File: src/rtl/imm_gen_stage.sv
`default_nettype none
// ============================================================================
// Module   : imm_gen_stage
// Brief    : Registered RV32I/RV64I immediate generator with a valid/ready
//            handshake, stall backpressure and flush.
// Revision : 1.0 - initial release
// ============================================================================
module imm_gen_stage #(
    parameter int XLEN       = 32,
    parameter bit SLTIU_ZEXT = 1'b1,
    parameter int PC_W       = 32
) (
    input  logic            clk,
    input  logic            rst,
    input  logic            flush,
    input  logic            in_valid,
    output logic            in_ready,
    input  logic [31:0]     in_instr,
    input  logic [PC_W-1:0] in_pc,
    output logic            out_valid,
    input  logic            out_ready,
    output logic [XLEN-1:0] out_imm,
    output logic [2:0]      out_fmt,
    output logic [31:0]     out_instr,
    output logic [PC_W-1:0] out_pc
);

    localparam logic [6:0] c_OP_LUI    = 7'b0110111;
    localparam logic [6:0] c_OP_AUIPC  = 7'b0010111;
    localparam logic [6:0] c_OP_JAL    = 7'b1101111;
    localparam logic [6:0] c_OP_JALR   = 7'b1100111;
    localparam logic [6:0] c_OP_LOAD   = 7'b0000011;
    localparam logic [6:0] c_OP_IMM    = 7'b0010011;
    localparam logic [6:0] c_OP_IMM32  = 7'b0011011;
    localparam logic [6:0] c_OP_BRANCH = 7'b1100011;
    localparam logic [6:0] c_OP_STORE  = 7'b0100011;

    localparam logic [2:0] c_FMT_NONE  = 3'd0;
    localparam logic [2:0] c_FMT_I     = 3'd1;
    localparam logic [2:0] c_FMT_S     = 3'd2;
    localparam logic [2:0] c_FMT_B     = 3'd3;
    localparam logic [2:0] c_FMT_U     = 3'd4;
    localparam logic [2:0] c_FMT_J     = 3'd5;
    localparam logic [2:0] c_FMT_SHAMT = 3'd6;

    localparam bit c_RV64 = (XLEN == 64);

    generate
        if ((XLEN != 32) && (XLEN != 64)) begin : g_bad_xlen
            $error("imm_gen_stage: XLEN must be 32 or 64");
        end
    endgenerate

    logic [6:0]      w_opcode;
    logic [2:0]      w_funct3;
    logic [XLEN-1:0] w_imm_i;
    logic [XLEN-1:0] w_imm_iz;
    logic [XLEN-1:0] w_imm_s;
    logic [XLEN-1:0] w_imm_b;
    logic [XLEN-1:0] w_imm_u;
    logic [XLEN-1:0] w_imm_j;
    logic [XLEN-1:0] w_shamt5;
    logic [XLEN-1:0] w_shamt6;
    logic [XLEN-1:0] w_shamt_op;
    logic [XLEN-1:0] w_imm;
    logic [2:0]      w_fmt;
    logic            w_in_ready;
    logic            w_load;

    logic            r_valid;
    logic [XLEN-1:0] r_imm;
    logic [2:0]      r_fmt;
    logic [31:0]     r_instr;
    logic [PC_W-1:0] r_pc;

    assign w_opcode = in_instr[6:0];
    assign w_funct3 = in_instr[14:12];

    assign w_imm_i  = {{(XLEN-12){in_instr[31]}}, in_instr[31:20]};
    assign w_imm_iz = {{(XLEN-12){1'b0}}, in_instr[31:20]};
    assign w_imm_s  = {{(XLEN-12){in_instr[31]}}, in_instr[31:25], in_instr[11:7]};
    assign w_imm_b  = {{(XLEN-13){in_instr[31]}}, in_instr[31], in_instr[7],
                       in_instr[30:25], in_instr[11:8], 1'b0};
    assign w_imm_j  = {{(XLEN-21){in_instr[31]}}, in_instr[31], in_instr[19:12],
                       in_instr[20], in_instr[30:21], 1'b0};
    assign w_shamt5 = {{(XLEN-5){1'b0}}, in_instr[24:20]};
    assign w_shamt6 = {{(XLEN-6){1'b0}}, in_instr[25:20]};

    // RV64 widens the OP-IMM shift amount to six bits; OP-IMM-32 stays at five.
    assign w_shamt_op = c_RV64 ? w_shamt6 : w_shamt5;

    generate
        if (XLEN > 32) begin : g_u_ext
            assign w_imm_u = {{(XLEN-32){in_instr[31]}}, in_instr[31:12], 12'b0};
        end else begin : g_u_flat
            assign w_imm_u = {in_instr[31:12], 12'b0};
        end
    endgenerate

    always_comb begin
        w_imm = '0;
        w_fmt = c_FMT_NONE;
        case (w_opcode)
            c_OP_LUI, c_OP_AUIPC: begin
                w_imm = w_imm_u;
                w_fmt = c_FMT_U;
            end
            c_OP_JAL: begin
                w_imm = w_imm_j;
                w_fmt = c_FMT_J;
            end
            c_OP_JALR, c_OP_LOAD: begin
                w_imm = w_imm_i;
                w_fmt = c_FMT_I;
            end
            c_OP_IMM: begin
                case (w_funct3)
                    3'b001, 3'b101: begin
                        w_imm = w_shamt_op;
                        w_fmt = c_FMT_SHAMT;
                    end
                    3'b011: begin
                        w_imm = SLTIU_ZEXT ? w_imm_iz : w_imm_i;
                        w_fmt = c_FMT_I;
                    end
                    default: begin
                        w_imm = w_imm_i;
                        w_fmt = c_FMT_I;
                    end
                endcase
            end
            c_OP_IMM32: begin
                if (c_RV64) begin
                    case (w_funct3)
                        3'b000: begin
                            w_imm = w_imm_i;
                            w_fmt = c_FMT_I;
                        end
                        3'b001, 3'b101: begin
                            w_imm = w_shamt5;
                            w_fmt = c_FMT_SHAMT;
                        end
                        default: begin
                            w_imm = '0;
                            w_fmt = c_FMT_NONE;
                        end
                    endcase
                end
            end
            c_OP_BRANCH: begin
                w_imm = w_imm_b;
                w_fmt = c_FMT_B;
            end
            c_OP_STORE: begin
                w_imm = w_imm_s;
                w_fmt = c_FMT_S;
            end
            default: begin
                w_imm = '0;
                w_fmt = c_FMT_NONE;
            end
        endcase
    end

    assign w_in_ready = !r_valid || out_ready;
    assign w_load     = in_valid && w_in_ready && !flush;

    // Payload only moves on a load, so stalls, drains and flushes keep it stable.
    always_ff @(posedge clk) begin
        if (rst) begin
            r_valid <= 1'b0;
            r_imm   <= '0;
            r_fmt   <= c_FMT_NONE;
            r_instr <= '0;
            r_pc    <= '0;
        end else if (flush) begin
            r_valid <= 1'b0;
        end else if (w_load) begin
            r_valid <= 1'b1;
            r_imm   <= w_imm;
            r_fmt   <= w_fmt;
            r_instr <= in_instr;
            r_pc    <= in_pc;
        end else if (out_ready) begin
            r_valid <= 1'b0;
        end
    end

    assign in_ready  = w_in_ready;
    assign out_valid = r_valid;
    assign out_imm   = r_imm;
    assign out_fmt   = r_fmt;
    assign out_instr = r_instr;
    assign out_pc    = r_pc;

endmodule
`default_nettype wire

File: config.mk
export PLATFORM = ihp-sg13g2
export DESIGN_NAME = imm_gen_stage
export DESIGN_NICKNAME = d
export VERILOG_FILES = /design/src/rtl/imm_gen_stage.sv
export SDC_FILE = /design/constraint.sdc
export NUM_CORES = 1
export LEC_CHECK = 0
export BUFFER_PORTS_ARGS = -buffer_cell sg13g2_buf_2
export CORE_MARGIN = 22
export CORE_UTILIZATION = 38
export DETAILED_ROUTE_END_ITERATION = 10
export PLACE_DENSITY = 0.66
export SETUP_SLACK_MARGIN = 0.4
export SYNTH_ARGS = -nofsm -noshare
export SYNTH_HDL_FRONTEND = slang
export SYNTH_SLANG_ARGS = --single-unit
export TNS_END_PERCENT = 5
File: constraint.sdc
create_clock -name clk -period 1.3 [get_ports clk]
set_clock_uncertainty 0.1 [all_clocks]
set_input_delay 0.26 -clock clk [delete_from_list [all_inputs] [get_ports clk]]
set_output_delay 0.26 -clock clk [all_outputs]
set_load 0.1 [all_outputs]
==> impl_metrics.ini, run 1 <==
[status]
outcome = finished with violations
violations = fanout limit

[sta]
rsz0062_at_grt = true
period_share_pct = 92.3
setup_viol = 0
worstMarginPinSlew_ns = 0.238
finalMaxSlewViolations = 0
worst_hold_slack_ns = 0.0320
fmax_mhz = 834
min_period_ns = 1.20
hold_viol = 0
drv_fanout = 1
slew_headroom_pct = 90.5

[floorplan]
row_count = 38
die_x_um = 190
fp.coreArea_um2 = 21000
boundaryPins = 170
start_util_pct = 38.7
die_y_um = 190
die-area_um2 = 36200
num_tap_cells = 0

[layout]
final_cells = 825
drive_gt1_share_pct = 29.7
final_common_cell = buf_2
antenna_cells = 0
fin_nets = 881
layout_common_cells = buf_2 (184), nand2_1 (113), tiehi (100)
area_delta_synth_final_pct = 48.7

[clock_network]
cts_buffer_depth = 2
cts_tree = done
h-tree-depth = 4
clock-sinks = 100
cts_buffers = 17
cts.clk_slew.worst_paths_ns = 0.03
cts-root-buf = buf_8
clk_latency_ns = 0.30

[yosys]
syn_area_um2 = 8120
ys_ff_latch = 100
synthFlopType = dfrbpq_1
syn-mean-instance-area_um2 = 17.4
ys_warn_count = 1
synth_seq_area_share_pct = 60.3
ys_types = 27
syn-instance-count = 468

[min_path]
hold_path_class = in -> reg

[critical_path]
worstPathMaxFanout = 6
cp.arrival_ns = 1.26
worstSetupEndpointType = register
critPathKind = in -> reg
critPathRequiredTime_ns = 1.36
cp-start-kind = primary input

[routing]
ant_nets = 0
drc = 0
drtPass1Iterations = 4
wl_per_cell_um = 25.9
dr_total_vias = 4261
viasPerCell = 5.16
dr.first_iter.drc_count = 190
drt-total-wl_um = 21300

[placement]
numPortBuffers = 169
dp_hpwl_um = 17400
place_congestion = 0.567
post-place-cells = 782

[grt]
grtUsageTotal_pct = 7.80
antenna_found_initial = 0
grt_pass1_wl_um = 31500
grt_max_degree = 17
grt-ovfl-total = 0
grt_pass1_vias = 4440

[pwr]
worst_ir_drop_vdd_v = 0.00601
p_leak_nw = 630
power.density_nw_per_um2 = 674

[job]
maxCapViolCount = 0
## through the flow
step	utilization (%)	instance area, um^2	setup TNS (ns)	power, W	setup slack (ns)
floorplan	-	8960	0	0.00499	0.0429
global placement	51.7	10800	-1.73	0.00526	-0.0773
detailed placement	51.7	10800	-4.56	0.00527	-0.198
CTS	57.6	12100	0	0.00820	0.141
global route	57.6	12100	0	0.00837	0.0530
finish	57.6	12100	0	0.00814	0.101
## cell families after synthesis
| logic type | after synthesis | synth area share, % |
|---|---|---|
| AND/OR/NAND/NOR | 179 | 17.9 |
| AO/OA/AOI/OAI | 133 | 16.7 |
| flip-flops | 100 | 60.3 |
| buffers and inverters | 55 | 5.05 |
| other | 1 | 0.0894 |
## critical path, cell delays in order
cell      delay [ns]
buf_8           0.06
nand3b_1        0.19
nor4_2          0.22
a221oi_1        0.10
nand2b_2        0.19
buf_4           0.12
a221oi_1        0.12
## layout make-up
class                      count  area (um^2)
clock buffer                  20          771
clock inverter                12         65.3
fill                        1158         8880
inverter                      16         88.9
multi-input combinational    312         2850
sequential                   100         4900
tie                          100          726
timing repair buffer         265         2680
## synth_stat cells (2+ instances only)
cell	n	share of area (%)
nand2_1	118	11
dfrbpq_1	100	60
a21oi_1	92	10
buf_1	26	2.3
nor2_1	23	2.1
a221oi_1	19	3.4
a22oi_1	17	2.3
inv_1	16	1.1
and2_1	12	1.3
buf_2	10	1.1
a21o_1	4	0.63
and3_1	4	0.63
nor2b_1	4	0.45
and4_1	3	0.54
buf_4	3	0.54
or2_1	3	0.34
nand3b_1	2	0.31
nor3_1	2	0.22
nor4_2	2	0.54
## state kept, by name, summed over array words and instances, names as in the netlist
register and flops:
out_instr 32, out_pc 32, out_valid 1, out_fmt 3
out_imm 32
## where the power goes
part / switching, W / total, W / internal (W)
Clock: 0.000955 / 0.00285 / 0.00190
Combinational: 0.000675 / 0.000946 / 0.000271
Sequential: 0.0000357 / 0.00434 / 0.00431
## layer usage
metal	vias to the layer above	wire, um	track usage (%)
Metal1	2280	-	-
Metal2	1924	12300	20.6
Metal3	57	8800	11.6
Metal4	0	198	0.0497
Metal5	-	0	0
## what timing repair did
item,in CTS,in global routing
setup buffers,10,0
pin swaps,12,1
hold buffers,1,0
endpoints found under the hold margin,1,0
resized for setup,41,4
setup endpoints to repair,200,200
## final timing paths
| check | startpoint | to | slack, ns | depth (start not counted) |
|---|---|---|---|---|
| setup reg to reg | out_valid | out_imm[19] | 0.13 | 7 |
| setup / recovery | in_instr[3] | out_imm[17] | 0.10 | 7 |
| hold / removal | in_pc[15] | out_pc[15] | 0.03 | 3 |
| hold reg to reg | out_pc[31] | out_pc[31] | 0.20 | 2 |
Note: power is estimated with default switching activity, not from simulation.
==> inputs of run 2 (changes only) <==
--- a/config.mk
+++ b/config.mk
@@ -16,2 +16 @@
 export SYNTH_SLANG_ARGS = --single-unit
-export TNS_END_PERCENT = 5
==> constraint.sdc (replaced) <==
create_clock -name clk -period 1.3 [get_ports clk]
set_clock_uncertainty 0.1 [all_clocks]
set_input_delay 0.065 -clock clk [delete_from_list [all_inputs] [get_ports clk]]
set_output_delay 0.065 -clock clk [all_outputs]
set_load 0.1 [all_outputs]
==> impl_metrics.ini, run 2 (synthesis results as in run 1) <==
[grt]
grt_pass1_wl_um = 35500
grt_pass1_vias = 4876
grt_max_degree = 17
grt-ovfl-total = 0
antenna_found_initial = 0
grtUsageTotal_pct = 8.74

[pwr]
pwr-share-clk_pct = 33.7
p_comb_share_pct = 14.9
power_switching_w = 0.00176
power.density_nw_per_um2 = 581
power.share.sequential_pct = 51.4
p_int_w = 0.00671
worst_ir_drop_vdd_v = 0.0198
swShare_pct = 20.8
p_leak_nw = 557
p_total_w = 0.00847

[clock_network]
cts-root-buf = buf_8
clock-sinks = 100
cts_tree = done
h-tree-depth = 4
cts_buffer_depth = 2
cts.clk_slew.worst_paths_ns = 0.03
cts_buffers = 17
clk_latency_ns = 0.29

[critical_path]
worstSetupEndpointType = register
worstSetupStartpoint = out_valid
cp.arrival_ns = 1.19
timing.reg2reg.setup_slack_ns = 0.18
cpMaxStageDelayCell = dfrbpq_2
slowest_delay_ns = 0.18
critPathKind = reg -> reg
reg2reg_from = out_valid
path_cells = nor2b_2 > or2_2 > buf_8 > buf_16 > buf_16 > a22oi_1 > a21oi_2
crit_path_frequent_cell = buf_16
cp-start-kind = register
worstPathMaxFanout = 7
worstRegToRegCells = 7
critPathRequiredTime_ns = 1.37
r2r_end = out_imm[21]
crit_end = out_imm[21]

[routing]
drc = 0
wl_metal4_um = 459
viasPerCell = 5.34
route.metal3.wl_um = 10600
drt-total-wl_um = 24900
wl_per_cell_um = 28.2
drtPass1Iterations = 4
dr_total_vias = 4713
dr.first_iter.drc_count = 268
metal2Wirelength_um = 13700
ant_nets = 0

[job]
maxCapViolCount = 0

[floorplan]
die_y_um = 190
num_tap_cells = 0
fp.coreArea_um2 = 21000
die_x_um = 190
start_util_pct = 38.7
die-area_um2 = 36200
boundaryPins = 170
row_count = 38

[placement]
place_congestion = 0.587
dp_hpwl_um = 17500
numPortBuffers = 169
post-place-cells = 760

[layout]
antenna_cells = 0
final_common_cell = tiehi
area_delta_synth_final_pct = 79.5
layout_common_cells = tiehi (100), dfrbpq_1 (99), buf_4 (92)
num-fill-cells = 890
fin_nets = 939
drive_gt1_share_pct = 40.4
final_cells = 883

[sta]
setup_viol = 0
tns_ns = 0
fmax_mhz = 896
rsz0062_at_grt = true
period_share_pct = 85.9
worstMarginPinSlew_ns = 0.279
slew_headroom_pct = 88.9
finalMaxSlewViolations = 0
hold_viol = 0
drv_fanout = 1
min_period_ns = 1.12

[status]
violations = fanout limit
outcome = finished with violations

[min_path]
hold_path_class = in -> reg
==> run 2: cell types whose count changed in the layout (fill, tap and decap cells not counted), moves of 4 or more <==
cell           previous run  this run
a21oi_2                   3        57
nor2_2                    1         5
nor2_1                   22        18
buf_4                     8        92
buf_16                   18        29
nand2_2                   5        54
dlygate4sd3_1             1        68
buf_8                    18        26
buf_1                    56        45
buf_2                   184        83
a21oi_1                  89        35
nand2_1                 113        64
==> run 2: stage by stage <==
step | setup slack [ns] | cell area (um^2) | utilization, % | hold WS (ns)
after floorplan | 0.102 | 9140 | - | 0.0237
after global routing | 0.129 | 14600 | 69.5 | 0.0299
final | 0.184 | 14600 | 69.5 | 0.0260
after global placement | 0.0509 | 10800 | 51.4 | 0.0934
after detailed placement | -0.0227 | 10800 | 51.4 | 0.103
after CTS | 0.165 | 13500 | 64.4 | 0.00507
==> run 2: power groups by stage <==
stage                     clock (W)  combinational [W]  sequential [W]
after floorplan                   0           0.000259         0.00476
after global placement            0           0.000888         0.00438
after detailed placement          0           0.000898         0.00438
after CTS                   0.00290            0.00113         0.00435
after global routing        0.00301            0.00132         0.00436
final                       0.00285            0.00126         0.00436
==> run 2: per-layer routing <==
layer | GRT usage, % | part of all wire [%] | up-vias
Metal5 | 0 | 0.19 | -
Metal4 | 0.0993 | 1.8 | 2
Metal3 | 13.7 | 43 | 90
Metal2 | 22.1 | 55 | 2218
Metal1 | - | - | 2403
==> run 2: worst max-delay path, delay by kind of cell (launching register included) <==
kind | cells | cell delay (ns)
buffers and inverters | 3 | 0.28
DFF | 1 | 0.18
AOI/OAI and AO/OA | 2 | 0.17
and+or+nand+nor | 2 | 0.27
==> run 2: repair_timing <==
item	CTS	global route
setup buffers	6	17
gates cloned	0	0
hold buffers	68	0
pin swaps	44	26
endpoints found under the hold margin	98	0
resized for setup	108	166
setup endpoints to repair	118	181
==> run 2: how the worst min path moves through the flow <==
stage	slack, ns	cells past startpoint	endpoint	startpoint
final	0.03	3	out_instr[21]	rst
after CTS	0.005	3	out_instr[21]	rst
after global routing	0.03	3	out_instr[21]	rst
after floorplan	0.02	1	out_valid	flush
after detailed placement	0.10	2	out_valid	flush
after global placement	0.09	2	out_valid	flush
==> run 2: final cells by class <==
class / instances / area, um^2 / share of cell area, %
tie: 100 / 726 / 4.98
clock buffer: 20 / 771 / 5.29
inverter: 16 / 88.9 / 0.610
multi-input combinational: 312 / 3340 / 22.9
clock inverter: 12 / 65.3 / 0.448
timing repair buffer: 323 / 4680 / 32.1
sequential: 100 / 4900 / 33.6
==> inputs of run 3 (changes only) <==
Settings changed: CORE_UTILIZATION 38 to 46, PLACE_DENSITY 0.66 to 0.78.
==> impl_metrics.ini, run 3 (synthesis results as in run 1) <==
[floorplan]
num_tap_cells = 0
boundaryPins = 170
die-area_um2 = 31300
row_count = 34
fp.coreArea_um2 = 17000
start_util_pct = 47.7
die_y_um = 177
die_x_um = 177

[sta]
fmax_mhz = 756
hold_viol = 1
setup_viol = 1
rsz0062_at_grt = true
worstMarginPinSlew_ns = 0.308
setup_ws_ns = -0.0219
slew_headroom_pct = 87.7
worst_hold_slack_ns = -0.144
period_share_pct = 102
drv_fanout = 1
finalMaxSlewViolations = 0
min_period_ns = 1.32

[routing]
drt-total-wl_um = 35300
drc = 0
ant_nets = 0
metal2Wirelength_um = 18600
route.metal3.wl_um = 12200
viasPerCell = 6.41
drtPass1Iterations = 5
wl_metal4_um = 4490
dr_total_vias = 5695
wl_per_cell_um = 39.8
dr.first_iter.drc_count = 519

[layout]
multiInputGateArea_um2 = 3470
final_common_cell = buf_8
area_delta_synth_final_pct = 94.1
regArea_um2 = 4970
layout_common_cells = buf_8 (140), tiehi (100), buf_2 (79)
drive_gt1_share_pct = 49.2
antenna_cells = 0
fin_nets = 944
num-fill-cells = 291

[pwr]
p_total_w = 0.00781
worst_ir_drop_vdd_v = 0.0135
p_leak_nw = 324
power.density_nw_per_um2 = 495

[clock_network]
cts_tree = done
cts_buffers = 17
cts.clk_slew.worst_paths_ns = 0.04
h-tree-depth = 4
cts_buffer_depth = 2
clock-sinks = 100
cts-root-buf = buf_4
clk_latency_ns = 0.34

[grt]
grt-ovfl-total = 0
grtUsageTotal_pct = 11.3
grt_pass1_wl_um = 38600
antenna_found_initial = 0
grt_max_degree = 17
grt_pass1_vias = 5038

[job]
maxCapViolCount = 0

[placement]
pre_cts_ws_ns = -0.0472
numPortBuffers = 169
place_congestion = 0.568
dp_hpwl_um = 16900

[critical_path]
critPathRequiredTime_ns = 1.38
cp.arrival_ns = 1.40
cp-start-kind = register
critPathKind = reg -> reg
worstSetupEndpointType = register
worstPathMaxFanout = 8

[status]
violations = hold timing, fanout limit, setup timing
outcome = finished with violations

[min_path]
hold_path_class = in -> reg
[run 3: final timing paths]
| check | from | endpoint | slack, ns | cells past startpoint |
|---|---|---|---|---|
| max | out_valid | out_instr[12] | -0.02 | 9 |
| min | out_ready | out_valid | -0.14 | 4 |
| max reg2reg | out_valid | out_instr[12] | -0.02 | 9 |
| min reg2reg | out_pc[31] | out_pc[31] | 0.21 | 2 |
[run 3: area by class of cell]
cell class	instances	area share (%)
Sequential cell	100	31.5
Inverter	16	0.564
Tie cell	100	4.60
Clock inverter	12	0.414
Timing Repair Buffer	328	38.3
Multi-Input combinational cell	312	22.0
Clock buffer	20	2.62
[run 3: worst max-delay path: stages, from the launching register on]
cell and delay, ns:
dfrbpq_2 0.18, nor2b_2 0.10, buf_1 0.08, nor2_2 0.07, buf_8 0.12, buf_16 0.09
buf_16 0.07, buf_16 0.07, nand2_1 0.09, a21oi_1 0.18
[run 3: per-stage QoR]
step	TNS, ns	cells	utilization (%)	cell area (um^2)	hold slack, ns
after global routing	-0.0916	888	92.6	15800	-0.133
after global placement	0	762	62.5	10600	0.0944
after CTS	0	874	82.2	14000	-0.164
after detailed placement	-0.169	762	62.5	10600	0.0991
final	-0.0219	888	92.6	15800	-0.144
after floorplan	0	567	-	9140	0.0237
[run 3: repair_timing]
action | in CTS | in global routing
setup endpoints to repair | 200 | 191
endpoints found under the hold margin | 100 | 2
resized for setup | 263 | 239
hold buffers | 70 | 1
setup buffers | 10 | 13
pin swaps | 50 | 44
[run 3: routing by layer]
metal	up-vias	global-route usage (%)	part of all wire [%]
Metal1	2408	-	-
Metal2	2807	31.2	53
Metal3	476	14.8	34
Metal4	4	1.60	13
Metal5	-	0	0.059
[run 3: report_power, final]
group / total (W) / switching (W) / internal (W)
sequential: 0.00439 / 0.0000790 / 0.00431
combinational: 0.00153 / 0.000858 / 0.000676
clock: 0.00188 / 0.000900 / 0.000985
total: 0.00781 / 0.00184 / 0.00597
